[src/rtl/apb_2_axi4_lite_bridge.sv]
// APB4 slave to AXI4-Lite master bridge: one outstanding transfer. Writes complete on the
// B response, AXI SLVERR/DECERR map onto pslverr, and a stalled transfer aborts on timeout.
module apb_2_axi4_lite_bridge #(
   parameter int ADDR_WTH    = 10,
   parameter int DATA_WTH    = 32,
   parameter int TIMEOUT_WTH = 8,
   parameter int ERRCNT_WTH  = 16
) (
   input  logic                    clk,
   input  logic                    rstn,
   input  logic [ADDR_WTH-1:0]     s_apb_paddr,
   input  logic                    s_apb_psel,
   input  logic                    s_apb_penable,
   input  logic                    s_apb_pwrite,
   input  logic [DATA_WTH-1:0]     s_apb_pwdata,
   input  logic [DATA_WTH/8-1:0]   s_apb_pstrb,
   input  logic [2:0]              s_apb_pprot,
   output logic                    s_apb_pready,
   output logic [DATA_WTH-1:0]     s_apb_prdata,
   output logic                    s_apb_pslverr,
   output logic [ADDR_WTH-1:0]     m_axi_awaddr,
   output logic [2:0]              m_axi_awprot,
   output logic                    m_axi_awvalid,
   input  logic                    m_axi_awready,
   output logic [DATA_WTH-1:0]     m_axi_wdata,
   output logic [DATA_WTH/8-1:0]   m_axi_wstrb,
   output logic                    m_axi_wvalid,
   input  logic                    m_axi_wready,
   input  logic [1:0]              m_axi_bresp,
   input  logic                    m_axi_bvalid,
   output logic                    m_axi_bready,
   output logic [ADDR_WTH-1:0]     m_axi_araddr,
   output logic [2:0]              m_axi_arprot,
   output logic                    m_axi_arvalid,
   input  logic                    m_axi_arready,
   input  logic [DATA_WTH-1:0]     m_axi_rdata,
   input  logic [1:0]              m_axi_rresp,
   input  logic                    m_axi_rvalid,
   output logic                    m_axi_rready,
   output logic [ERRCNT_WTH-1:0]   err_cnt,
   output logic                    timeout_flag,
   input  logic                    timeout_clr
);

   localparam int STRB_WTH = DATA_WTH / 8;
   localparam logic [TIMEOUT_WTH-1:0] TMO_ZERO = {TIMEOUT_WTH{1'b0}};
   localparam logic [TIMEOUT_WTH-1:0] TMO_ONE  = {{(TIMEOUT_WTH-1){1'b0}}, 1'b1};
   // Abort on the edge where the count would reach all-ones.
   localparam logic [TIMEOUT_WTH-1:0] TMO_LAST = {{(TIMEOUT_WTH-1){1'b1}}, 1'b0};
   localparam logic [ERRCNT_WTH-1:0]  ERR_ONE  = {{(ERRCNT_WTH-1){1'b0}}, 1'b1};
   localparam logic [ERRCNT_WTH-1:0]  ERR_MAX  = {ERRCNT_WTH{1'b1}};
   localparam logic [DATA_WTH-1:0]    DATA_ZERO = {DATA_WTH{1'b0}};

   typedef enum logic [2:0] {
      IDLE  = 3'd0,
      WREQ  = 3'd1,
      WRESP = 3'd2,
      RREQ  = 3'd3,
      RRESP = 3'd4,
      DONE  = 3'd5
   } state_t;

   state_t                  state_r, state_s;
   logic [ADDR_WTH-1:0]     addr_r;
   logic [DATA_WTH-1:0]     wdata_r;
   logic [STRB_WTH-1:0]     strb_r;
   logic [2:0]              prot_r;
   logic                    awvalid_r, awvalid_s;
   logic                    wvalid_r, wvalid_s;
   logic                    arvalid_r, arvalid_s;
   logic                    bready_r, bready_s;
   logic                    rready_r, rready_s;
   logic                    err_r, err_s;
   logic                    tmo_r, tmo_s;
   logic [DATA_WTH-1:0]     prdata_r, prdata_s;
   logic [TIMEOUT_WTH-1:0]  cnt_r, cnt_s;
   logic                    cap_s;
   logic                    tlast_s;
   logic                    pready_r;
   logic                    pslverr_r;
   logic [ERRCNT_WTH-1:0]   err_cnt_r;
   logic                    tflag_r;
   logic                    unused_s;

   // Only the error bit of each response is meaningful to APB.
   assign unused_s = ^{m_axi_bresp[0], m_axi_rresp[0]};

   // Next-state, handshake and timeout decode.
   always_comb begin
      state_s   = state_r;
      awvalid_s = awvalid_r;
      wvalid_s  = wvalid_r;
      arvalid_s = arvalid_r;
      bready_s  = 1'b0;
      rready_s  = 1'b0;
      err_s     = err_r;
      tmo_s     = tmo_r;
      prdata_s  = prdata_r;
      cnt_s     = cnt_r;
      cap_s     = 1'b0;
      tlast_s   = (cnt_r == TMO_LAST);
      case (state_r)
         IDLE: begin
            cnt_s = TMO_ZERO;
            if (s_apb_psel && !s_apb_penable) begin
               cap_s = 1'b1;
               err_s = 1'b0;
               tmo_s = 1'b0;
               if (s_apb_pwrite) begin
                  state_s   = WREQ;
                  awvalid_s = 1'b1;
                  wvalid_s  = 1'b1;
               end else begin
                  state_s   = RREQ;
                  arvalid_s = 1'b1;
               end
            end else begin
               state_s = IDLE;
            end
         end
         WREQ: begin
            cnt_s     = cnt_r + TMO_ONE;
            awvalid_s = awvalid_r & ~m_axi_awready;
            wvalid_s  = wvalid_r & ~m_axi_wready;
            if (tlast_s) begin
               awvalid_s = 1'b0;
               wvalid_s  = 1'b0;
               err_s     = 1'b1;
               tmo_s     = 1'b1;
               state_s   = DONE;
            end else if (!awvalid_s && !wvalid_s) begin
               state_s  = WRESP;
               bready_s = 1'b1;
            end else begin
               state_s = WREQ;
            end
         end
         WRESP: begin
            cnt_s = cnt_r + TMO_ONE;
            // A response arriving on the terminal cycle still counts as a real completion.
            if (m_axi_bvalid) begin
               err_s   = m_axi_bresp[1];
               state_s = DONE;
            end else if (tlast_s) begin
               err_s   = 1'b1;
               tmo_s   = 1'b1;
               state_s = DONE;
            end else begin
               bready_s = 1'b1;
            end
         end
         RREQ: begin
            cnt_s     = cnt_r + TMO_ONE;
            arvalid_s = arvalid_r & ~m_axi_arready;
            if (tlast_s) begin
               arvalid_s = 1'b0;
               err_s     = 1'b1;
               tmo_s     = 1'b1;
               prdata_s  = DATA_ZERO;
               state_s   = DONE;
            end else if (!arvalid_s) begin
               state_s  = RRESP;
               rready_s = 1'b1;
            end else begin
               state_s = RREQ;
            end
         end
         RRESP: begin
            cnt_s = cnt_r + TMO_ONE;
            if (m_axi_rvalid) begin
               prdata_s = m_axi_rdata;
               err_s    = m_axi_rresp[1];
               state_s  = DONE;
            end else if (tlast_s) begin
               prdata_s = DATA_ZERO;
               err_s    = 1'b1;
               tmo_s    = 1'b1;
               state_s  = DONE;
            end else begin
               rready_s = 1'b1;
            end
         end
         DONE: begin
            cnt_s   = TMO_ZERO;
            state_s = IDLE;
         end
         default: begin
            awvalid_s = 1'b0;
            wvalid_s  = 1'b0;
            arvalid_s = 1'b0;
            cnt_s     = TMO_ZERO;
            state_s   = IDLE;
         end
      endcase
   end

   // State, AXI channel registers and captured APB request.
   always_ff @(posedge clk or negedge rstn) begin
      if (!rstn) begin
         state_r   <= IDLE;
         addr_r    <= {ADDR_WTH{1'b0}};
         wdata_r   <= DATA_ZERO;
         strb_r    <= {STRB_WTH{1'b0}};
         prot_r    <= 3'b000;
         awvalid_r <= 1'b0;
         wvalid_r  <= 1'b0;
         arvalid_r <= 1'b0;
         bready_r  <= 1'b0;
         rready_r  <= 1'b0;
         err_r     <= 1'b0;
         tmo_r     <= 1'b0;
         prdata_r  <= DATA_ZERO;
         cnt_r     <= TMO_ZERO;
      end else begin
         state_r   <= state_s;
         awvalid_r <= awvalid_s;
         wvalid_r  <= wvalid_s;
         arvalid_r <= arvalid_s;
         bready_r  <= bready_s;
         rready_r  <= rready_s;
         err_r     <= err_s;
         tmo_r     <= tmo_s;
         prdata_r  <= prdata_s;
         cnt_r     <= cnt_s;
         if (cap_s) begin
            addr_r  <= s_apb_paddr;
            wdata_r <= s_apb_pwdata;
            strb_r  <= s_apb_pstrb;
            prot_r  <= s_apb_pprot;
         end else begin
            addr_r  <= addr_r;
            wdata_r <= wdata_r;
            strb_r  <= strb_r;
            prot_r  <= prot_r;
         end
      end
   end

   // APB completion, error counter and sticky timeout flag, all updated as DONE retires.
   always_ff @(posedge clk or negedge rstn) begin
      if (!rstn) begin
         pready_r  <= 1'b0;
         pslverr_r <= 1'b0;
         err_cnt_r <= {ERRCNT_WTH{1'b0}};
         tflag_r   <= 1'b0;
      end else begin
         pready_r  <= (state_r == DONE);
         pslverr_r <= (state_r == DONE) & err_r;
         if ((state_r == DONE) && err_r && (err_cnt_r != ERR_MAX)) begin
            err_cnt_r <= err_cnt_r + ERR_ONE;
         end else begin
            err_cnt_r <= err_cnt_r;
         end
         // A timeout set beats a coincident clear.
         if ((state_r == DONE) && tmo_r) begin
            tflag_r <= 1'b1;
         end else if (timeout_clr) begin
            tflag_r <= 1'b0;
         end else begin
            tflag_r <= tflag_r;
         end
      end
   end

   assign s_apb_pready  = pready_r;
   assign s_apb_pslverr = pslverr_r;
   assign s_apb_prdata  = prdata_r;
   assign m_axi_awaddr  = addr_r;
   assign m_axi_awprot  = prot_r;
   assign m_axi_awvalid = awvalid_r;
   assign m_axi_wdata   = wdata_r;
   assign m_axi_wstrb   = strb_r;
   assign m_axi_wvalid  = wvalid_r;
   assign m_axi_bready  = bready_r;
   assign m_axi_araddr  = addr_r;
   assign m_axi_arprot  = prot_r;
   assign m_axi_arvalid = arvalid_r;
   assign m_axi_rready  = rready_r;
   assign err_cnt       = err_cnt_r;
   assign timeout_flag  = tflag_r;

endmodule

[config.mk]
export PLATFORM = asap7
export DESIGN_NAME = apb_2_axi4_lite_bridge
export DESIGN_NICKNAME = d
export VERILOG_FILES = /design/src/rtl/apb_2_axi4_lite_bridge.sv
export SDC_FILE = /design/constraint.sdc
export NUM_CORES = 1
export LEC_CHECK = 0
export BUFFER_PORTS_ARGS = -buffer_cell BUFx4_ASAP7_75t_R
export CAP_MARGIN = 25
export CORE_AREA = 2 2 15.1 15.3
export CORNER = BC
export CTS_CLUSTER_SIZE = 10
export DETAILED_ROUTE_END_ITERATION = 7
export DIE_AREA = 0 0 17.1 17.3
export PLACE_DENSITY = 0.78
export SYNTH_ARGS = -nofsm -noshare
export SYNTH_HDL_FRONTEND = slang
export SYNTH_SLANG_ARGS = --single-unit
[constraint.sdc]
# times in ps, capacitances in fF
create_clock -name clk -period 290 [get_ports clk]
set_clock_uncertainty 5 [all_clocks]
set_input_delay 29 -clock clk [delete_from_list [all_inputs] [get_ports clk]]
set_output_delay 29 -clock clk [all_outputs]
set_load 2 [all_outputs]
==> run summary, run 1 <==
Cell internal power was estimated by the tool at 2.04 mW. The flow ran to the end, and the final reports show no timing, DRC or antenna violations. The average cell area after synthesis works out to 0.149 um^2. Dividing total power by cell area gives a power density of 25100 mW/mm^2. The fraction of synthesized cell area taken by the top area cell type came out at 0.569. The number of global-route vias before repair was 6382; the portion of the clock cycle consumed by the worst path in the final layout was 0.833.

Summed over all nets, the switching power comes to 0.987 mW. Arrival time of the worst setup path: 282 ps. Buffer type at the clock tree root: BUFx4_ASAP7_75t_R.

Before antenna repair, the detailed router went through 3 iterations. The leading register cell type out of synthesis was DFFASRHQNx1_ASAP7_75t_R. The core region is 169 um^2. The leakage component of the power was 59.6 nW; the number of nets at the end of the flow was 1069. INVx1_ASAP7_75t_R is the most common cell in the netlist. The total congestion overflow is 0, and the wire length on M4 is 200 um. The peak fanout along the critical path came out at 5. The total via count after detailed routing was 6586; the cell area after placement was 106 um^2.

Setup violations remaining at the end of the flow were counted as 0. The first routing iteration left 117 violations. The run gives 214 as the I/O pin count.

The amount of wire on M3 after detailed routing was 1110 um; the share of flip-flops with an asynchronous set or reset after synthesis was 1.00. Measured along the y axis, the die boundary spans 17.3 um. The maximum level of the CTS H-tree was 4.

After detailed routing, no signal wire sits above M5. The switching power share of the total is 0.326. The critical setup path kind is flop to flop. Data on the critical path is required at its endpoint by 330 ps.

The initial core utilization is 0.466, and the fraction of the yosys area taken by sequential cells is 0.569. Proportion of power drawn by combinational gates: 0.449. TritonCTS built the clock tree. After clock tree synthesis, the repair step resized 0 gates. The logs give 2140 um for the post-detailed-routing wire length and 0.716 for the utilization of the core after routing. The tools report the wire length of the first global-routing pass as 3390 um. Remaining design rule violation count: 0. The worst hold path belongs to the class input port to async pin. The share of layout cells above drive strength 1 was 0.473; the horizontal die dimension was 17.1 um.

The sequential fraction of design power is 0.318. The peak clock frequency supported by timing was 4140 MHz; the synthesis-to-finish area growth was 53.6%. For the count of synthesis-stage warnings from yosys, the log shows 1. For the final routed database, the setup TNS stands at 0 ps.

For the number of inserted diodes, the log shows 0. The final max-slew violation count was 0; the synthesized netlist cell count was 527. Sorting the synthesized cells by area gives the leading types as DFFASRHQNx1_ASAP7_75t_R (57%), INVx1_ASAP7_75t_R (6.7%), AO21x1_ASAP7_75t_R (6.2%), AND2x2_ASAP7_75t_R (6.1%), AO22x1_ASAP7_75t_R (5.7%). Using the TritonRoute via totals, the vias-per-cell ratio works out to 6.09.

The smallest clock period supported by the final layout is computed as 242 ps. The slew at the pin with the worst max-slew slack was 184 ps; the die area was 296 um^2. The run gives 118 as the clock sink total. Average detailed-routed wire length per instance: 1.98 um. The synthesized design spends more area on one cell type than any other, namely DFFASRHQNx1_ASAP7_75t_R.

In this run the core area contains 48 standard-cell rows. The post-layout instance area came out at 121 um^2. The congestion estimate from routability-driven global placement came to 0.576. Total of buffers placed on input and output ports: 211. In this run the cell area of the synthesized design comes to 78.6 um^2. The number of synthesized register bits was 118; the overall fraction of global-route tracks in use was 0.0884. The worst setup path is launched from a flop. Entering global routing, the biggest net connects 76 pins. The worst-case IR drop observed on VDD is 0.00678 V. After synthesis, the netlist uses 30 different library cells. The number of clock buffers added by TritonCTS is 17.

The run gives 0 as the max capacitance violation total. At the later pin of the worst-skew pair, clock insertion delay measures 61 ps. For this block, wires on M2 add up to 652 um. The run gives 2 as the buffer depth of the longest clock path. The number of failing hold endpoints at the final stage came out at 0. After clock tree synthesis, the clock-pin slew on the worst setup and hold paths is 11 ps. Once detail routing completed, the nets flagged for antenna violations numbered 0.

By count the netlist is led by INVx1_ASAP7_75t_R (121), DFFASRHQNx1_ASAP7_75t_R (118), AO21x1_ASAP7_75t_R (56). The clock share of power was 0.233; the max-slew headroom at the worst pin was 0.424. After legalization and detailed placement, the total HPWL measured 1590 um.

The tools report the critical path endpoint category as a flop. Setup repair after global routing left no endpoint under its margin.
-- cell families (layout without fill, tap and decap cells) --
family          after synthesis  after routing  synth area share
compound gates              115            115             0.158
xor+xnor                     15             15            0.0310
buf+inv                     159            501             0.103
flops                       118            118             0.569
other cells                   1            118          0.000556
simple gates                119            119             0.139
-- cells in the final DEF, fill, tap and decap left out, types with 6 or more instances in the layout --
master and count:
BUFx10_ASAP7_75t_R 16, INVx3_ASAP7_75t_R 6, NOR2x1_ASAP7_75t_R 7, AND3x1_ASAP7_75t_R 9
OR5x1_ASAP7_75t_R 6, AND2x2_ASAP7_75t_R 55, AO21x1_ASAP7_75t_R 56, TIEHIx1_ASAP7_75t_R 118
BUFx4_ASAP7_75t_R 212, NAND2x1_ASAP7_75t_R 10, DFFASRHQNx1_ASAP7_75t_R 118, OR3x1_ASAP7_75t_R 11
OR4x1_ASAP7_75t_R 9, XNOR2x2_ASAP7_75t_R 11, INVx1_ASAP7_75t_R 121, BUFx2_ASAP7_75t_R 127
AO22x1_ASAP7_75t_R 34, BUFx3_ASAP7_75t_R 8
-- metrics by stage --
step                      instances  hold WS (ps)  setup slack, ps  total power [mW]
final                          1082          1.47             48.3              3.03
after global routing           1082          1.77             42.8              3.12
after CTS                      1082          3.36             48.6              3.04
after detailed placement        923          33.8             51.5              2.29
after global placement          923          33.2             55.7              2.27
after floorplan                 644          7.10             62.3              1.73
-- worst paths after layout --
| kind | from | depth (start not counted) | end | slack [ps] |
|---|---|---|---|---|
| max in group asynchronous | rstn | 4 | err_cnt[2]$_DFFE_PN0P_ | 175 |
| setup reg to reg | err_cnt[1]$_DFFE_PN0P_ | 5 | err_cnt[12]$_DFFE_PN0P_ | 48 |
| hold / removal | rstn | 3 | err_cnt[12]$_DFFE_PN0P_ | 1 |
| min in group clk | s_apb_pwdata[22] | 4 | m_axi_wdata[22]$_DFFE_PN0P_ | 5 |
| setup / recovery | err_cnt[1]$_DFFE_PN0P_ | 5 | err_cnt[12]$_DFFE_PN0P_ | 48 |
| hold reg to reg | tmo_r$_DFFE_PN0P_ | 1 | tmo_r$_DFFE_PN0P_ | 34 |
-- power by group through the flow --
| stage | logic, mW | registers [mW] | clock network (mW) |
|---|---|---|---|
| 2_1_floorplan | 0.767 | 0.958 | 0 |
| 3_3_place_gp | 1.30 | 0.969 | 0 |
| 3_5_place_dp | 1.31 | 0.974 | 0 |
| 4_1_cts | 1.36 | 0.963 | 0.713 |
| 5_1_grt | 1.41 | 0.974 | 0.736 |
| 6_report | 1.36 | 0.962 | 0.706 |
-- timing repair --
action / 4_1_cts / 5_1_grt
endpoints found under the hold margin: 106 / 0
hold buffers: 127 / 0
setup buffers: 0 / 0
-- worst max-delay path, stage by stage (launching register included) --
cell                     delay (ps)
DFFASRHQNx1_ASAP7_75t_R          54
OR4x1_ASAP7_75t_R                41
OR4x1_ASAP7_75t_R                38
OR4x2_ASAP7_75t_R                41
OR5x1_ASAP7_75t_R                36
AOI21x1_ASAP7_75t_R              10
-- registers in the layout (all words and copies together) (netlist names), 3 cells and up --
name          flops
err_cnt          16
s_apb_prdata     32
m_axi_araddr     10
cnt_r             8
m_axi_wstrb       4
m_axi_wdata      32
state_r           3
m_axi_arprot      3
-- routing by layer --
metal  global-route usage  up-vias
M3                  0.190      483
M7                      0        -
M6                      0        0
M5                 0.0481        0
M4                 0.0287      175
M2                  0.164     3488
M1                      -     2440
-- final cells by class --
| type | count | area [um^2] |
|---|---|---|
| sequential | 118 | 44.7 |
| tap | 96 | 2.80 |
| clock buffer | 22 | 4.36 |
| multi-input combinational | 249 | 25.8 |
| timing repair buffer | 348 | 31.8 |
| clock inverter | 10 | 0.816 |
| inverter | 121 | 5.29 |
| tie | 118 | 5.16 |
| fill | 816 | 47.9 |
(Power assumes the default switching activity.)
==> run 2, diff against run 1 <==
ABC_AREA = 1   (was not set)
CORE_AREA = 2 2 15.8 16   (was 2 2 15.1 15.3)
DIE_AREA = 0 0 17.8 18   (was 0 0 17.1 17.3)
PLACE_DENSITY = 0.77   (was 0.78)
clock period = 235 ps   (was 290 ps; I/O delays follow)
==> run 2 against run 1 <==
Against the previous run: global-route usage up 0.43 points; via count increased by 13%; power grew 30%; first-iteration DRC count up 58%; maximum frequency increased by 9.1%; count of clock-buffer cells in the layout shrank 2; combinational power is 34% higher; hold slack improved by 0.65 ps; sequential share of layout area is 4.1 points lower; critical endpoint is now err_cnt[9]$_DFFE_PN0P_; sequential power up 30%.
==> run summary, run 2 <==
The buffer depth of the longest clock path was 2 (unchanged). The iteration count of the initial detailed-routing pass is 4 (was 3). Power density relative to cell area: 29000 mW/mm^2 (was 25100 mW/mm^2). The commonest non-fill, non-tap cell in the layout was BUFx2_ASAP7_75t_R (was BUFx4_ASAP7_75t_R).

The average vias per placed instance is 5.83 (was 6.09). The count of synthesis-stage warnings from yosys is 1 (unchanged), and the worst IR drop on VDD is 0.00816 V (was 0.00678 V). Setup repair after global routing left no endpoint under its margin. The run gives 276 ps (was 330 ps) as the required time of the critical path. The tools report the number of nets at the end of the flow as 1261 (was 1069). The buffer type at the clock tree root is BUFx4_ASAP7_75t_R (unchanged). Commonest non-fill, non-tap cells in the layout: BUFx2_ASAP7_75t_R (216), BUFx4_ASAP7_75t_R (212), INVx1_ASAP7_75t_R (160) (was BUFx4_ASAP7_75t_R (212), BUFx2_ASAP7_75t_R (127), INVx1_ASAP7_75t_R (121)).

The pin count of the biggest net entering global routing came out at 56 (was 76). Top area cells in the synthesized netlist: DFFASRHQNx1_ASAP7_75t_R (51%), INVx1_ASAP7_75t_R (8.0%), AND3x1_ASAP7_75t_R (5.8%), OAI22x1_ASAP7_75t_R (5.7%), AO21x1_ASAP7_75t_R (5.4%) (was DFFASRHQNx1_ASAP7_75t_R (57%), INVx1_ASAP7_75t_R (6.7%), AO21x1_ASAP7_75t_R (6.2%), AND2x2_ASAP7_75t_R (6.1%), AO22x1_ASAP7_75t_R (5.7%)). Synthesized netlist cell count: 626 (was 527).

Maximum level of the CTS H-tree: 4 (unchanged). The post-layout instance area came out at 136 um^2 (was 121 um^2). The tools report the critical path endpoint category as a flop (unchanged). The tools report the hold-critical path endpoint as err_r$_DFFE_PN0P_. The count of placed standard cells in the final layout, fillers left out was 1280 (was 1082); the average detailed-routed wire length per instance was 1.89 um (was 1.98 um).

The worst hold path was traced through 6 stages. The horizontal die dimension was 17.8 um (was 17.1 um); the share of layout cells above drive strength 1 was 0.441 (was 0.473). Most frequent cells after synthesis: INVx1_ASAP7_75t_R (160), DFFASRHQNx1_ASAP7_75t_R (118), AND3x1_ASAP7_75t_R (58) (was INVx1_ASAP7_75t_R (121), DFFASRHQNx1_ASAP7_75t_R (118), AO21x1_ASAP7_75t_R (56)). The worst hold path class is input port to flop (was input port to async pin).

The tools report the terminus of the critical flop-to-flop path as err_cnt[9]$_DFFE_PN0P_ (was err_cnt[12]$_DFFE_PN0P_). The total negative setup slack is 0 ps (unchanged), and the cell area after placement is 115 um^2 (was 106 um^2). The total via count after detailed routing came out at 7468 (was 6586).

The leading register cell type out of synthesis is DFFASRHQNx1_ASAP7_75t_R (unchanged). The die height was 18 um (was 17.3 um). The number of inserted diodes is 0 (unchanged).

Leading cell type by number of instances after synthesis: INVx1_ASAP7_75t_R (unchanged). The peak fanout along the critical path is 8 (was 5), and the utilization of the core after routing is 0.719 (was 0.716). The peak clock frequency supported by timing was 4520 MHz (was 4140 MHz). Clock sink total: 118 (unchanged).

The overall power was 3.93 mW (was 3.03 mW); the time the worst path needs with I/O delays and setup was 221 ps (was 242 ps). The count of buffers added by post-CTS timing repair for setup is 0 (unchanged), and the number of cell instances on the worst register-to-register path is 8 (was 5). The final max-slew violation count came out at 0 (unchanged). Proportion of power drawn by combinational gates: 0.464 (was 0.449). The flow ran to the end, and the final reports show no timing, DRC or antenna violations.

The final weighted congestion in routability-driven placement is 0.557 (was 0.576), and the register-to-register setup slack is 14 ps (was 48 ps). The total half-perimeter wirelength after legalization and detailed placement was 1690 um (was 1590 um). The critical setup path kind is flop to flop (unchanged). The count of antenna-violating nets left after detailed routing came out at 0 (unchanged). The run gives 0.419 (was 0.424) as the max-slew headroom at the worst pin.

The arrival time of the worst setup path was 262 ps (was 282 ps); the switching power share of the total was 0.365 (was 0.326). The die area was 320 um^2 (was 296 um^2); the fraction of the yosys area taken by sequential cells was 0.512 (was 0.569). The number of global-route vias before repair was 7260 (was 6382); the total standard cell area after synthesis was 87.3 um^2 (was 78.6 um^2).

Insertion delay to the later sink of the worst-skew pair: 61 ps (about the same). Dominant cell type by area after synthesis: DFFASRHQNx1_ASAP7_75t_R (unchanged). The clock share of power came out at 0.217 (was 0.233). The logs give 214 (unchanged) for the I/O pin count and 0.462 (was 0.466) for the initial core utilization. The portion of the clock cycle consumed by the worst path in the final layout works out to 0.942 (was 0.833).

The wire length of the first global-routing pass was 3830 um (was 3390 um); the final count of negative-setup-slack endpoints was 0 (unchanged). The synthesis-to-finish area growth is 55.6% (was 53.6%). TritonCTS built the clock tree. The total of buffers placed on input and output ports works out to 211 (unchanged). The logs give 2420 um (was 2140 um) for the post-detailed-routing wire length and 17 (unchanged) for the total CTS buffers.

The run gives 189 um^2 (was 169 um^2) as the standard cell core area. The total congestion overflow was 0 (unchanged); the average cell area after synthesis was 0.139 um^2 (was 0.149 um^2). The leakage component of the power came out at 67.0 nW (was 59.6 nW). The unique cell type count in the Yosys netlist was 34 (was 30). The cell row count was 51 (was 48); the fraction of synthesized cell area taken by the top area cell type was 0.512 (was 0.569).

Launch point of the worst reg-to-reg path: err_cnt[1]$_DFFE_PN0P_ (unchanged). Remaining design rule violation count: 0 (unchanged). The tools report the sequential fraction of design power as 0.319 (was 0.318).

The net switching power is 1.43 mW (was 0.987 mW), and the overall fraction of global-route tracks in use is 0.0926 (was 0.0884). For the internal power summed over all cells, the log shows 2.50 mW (was 2.04 mW). The worst hold path begins at m_axi_bresp[1]. The clock transition at the register clock pins on the worst setup and hold paths after CTS is 12 ps (was 11 ps). The placed instance count is 1033 (was 923), and the share of flip-flops with an asynchronous set or reset after synthesis is 1.00 (unchanged). The number of failing hold endpoints at the final stage was 0 (unchanged); the slew at the pin with the worst max-slew slack was 186 ps (was 184 ps). The type of element launching the critical path is a flop (unchanged).

The max capacitance violation total came out at 0 (unchanged). The starting DRC count in detailed routing is 185 (was 117), and the number of synthesized register bits is 118 (unchanged).
==> run 2: changes by cell type after synthesis, sizes merged, moves of 30 or more <==
cell,previous run,this run
AND2,55,11
INV,121,167
OAI22,4,34
AND3,9,58
AO22,34,1
NOR2,7,49
NAND2,10,45
==> run 2: metrics by stage <==
| step | hold slack, ps | worst slack, ps |
|---|---|---|
| floorplan | 1.60 | 34.2 |
| global placement | 32.3 | 21.1 |
| detailed placement | 32.6 | 19.0 |
| CTS | 0.712 | 15.7 |
| global route | 0.669 | 6.86 |
| finish | 2.13 | 13.6 |
==> run 2: routing by layer <==
metal	share of wire	routed length [um]	track usage
M3	0.50	1220	0.193
M2	0.33	802	0.188
M6	0	0	0
M7	0	0	0
M4	0.11	257	0.0347
M5	0.057	137	0.0370
==> run 2: power by group through the flow <==
stage               registers (mW)  logic (mW)  clock network [mW]
global placement              1.26        1.72                   0
finish                        1.25        1.82               0.853
floorplan                     1.23        1.07                   0
detailed placement            1.27        1.73                   0
CTS                           1.25        1.82               0.863
global route                  1.27        1.91               0.886
==> run 2: layout make-up <==
| class | count | area [um^2] |
|---|---|---|
| Fill cell | 866 | 53.1 |
| Tie cell | 118 | 5.16 |
| Timing Repair Buffer | 443 | 39.1 |
| Inverter | 167 | 7.46 |
| Sequential cell | 118 | 44.7 |
| Clock buffer | 20 | 3.91 |
| Tap cell | 102 | 2.97 |
| Multi-Input combinational cell | 300 | 31.2 |
| Clock inverter | 12 | 1.30 |
==> run 2: how the worst max path moves through the flow <==
| stage | cells after the start | to | slack [ps] | start |
|---|---|---|---|---|
| 6_report | 8 | err_cnt[9]$_DFFE_PN0P_ | 14 | err_cnt[1]$_DFFE_PN0P_ |
| 2_1_floorplan | 8 | s_apb_prdata[10]$_DFFE_PN0P_ | 34 | state_r[1]$_DFF_PN0_ |
| 5_1_grt | 8 | err_cnt[9]$_DFFE_PN0P_ | 7 | err_cnt[1]$_DFFE_PN0P_ |
| 3_5_place_dp | 8 | s_apb_prdata[5]$_DFFE_PN0P_ | 19 | state_r[2]$_DFF_PN0_ |
| 4_1_cts | 8 | s_apb_prdata[5]$_DFFE_PN0P_ | 16 | state_r[2]$_DFF_PN0_ |
| 3_3_place_gp | 8 | s_apb_prdata[26]$_DFFE_PN0P_ | 21 | state_r[2]$_DFF_PN0_ |
==> run 2: worst max-delay path: stages, from the launching register on <==
cell and delay, ps:
DFFASRHQNx1_ASAP7_75t_R 55, NOR2x2_ASAP7_75t_R 20, NAND2x2_ASAP7_75t_R 21, NOR2x2_ASAP7_75t_R 19, AOI21x1_ASAP7_75t_R 13, BUFx3_ASAP7_75t_R 21
INVx1_ASAP7_75t_R 20, OAI21x1_ASAP7_75t_R 12, AND2x2_ASAP7_75t_R 15
==> run 2: kinds of logic after synthesis <==
| family | count (synthesis) | share of synthesized area |
|---|---|---|
| flip-flops | 118 | 0.512 |
| AO/OA/AOI/OAI | 124 | 0.161 |
| other | 1 | 0.000501 |
| AND/OR/NAND/NOR | 173 | 0.191 |
| buffers and inverters | 207 | 0.130 |
| XOR/XNOR | 3 | 0.00568 |
==> run 2: repair_timing <==
action	in CTS	in global routing
resized for setup	0	0
endpoints found under the hold margin	145	0
hold buffers	215	0
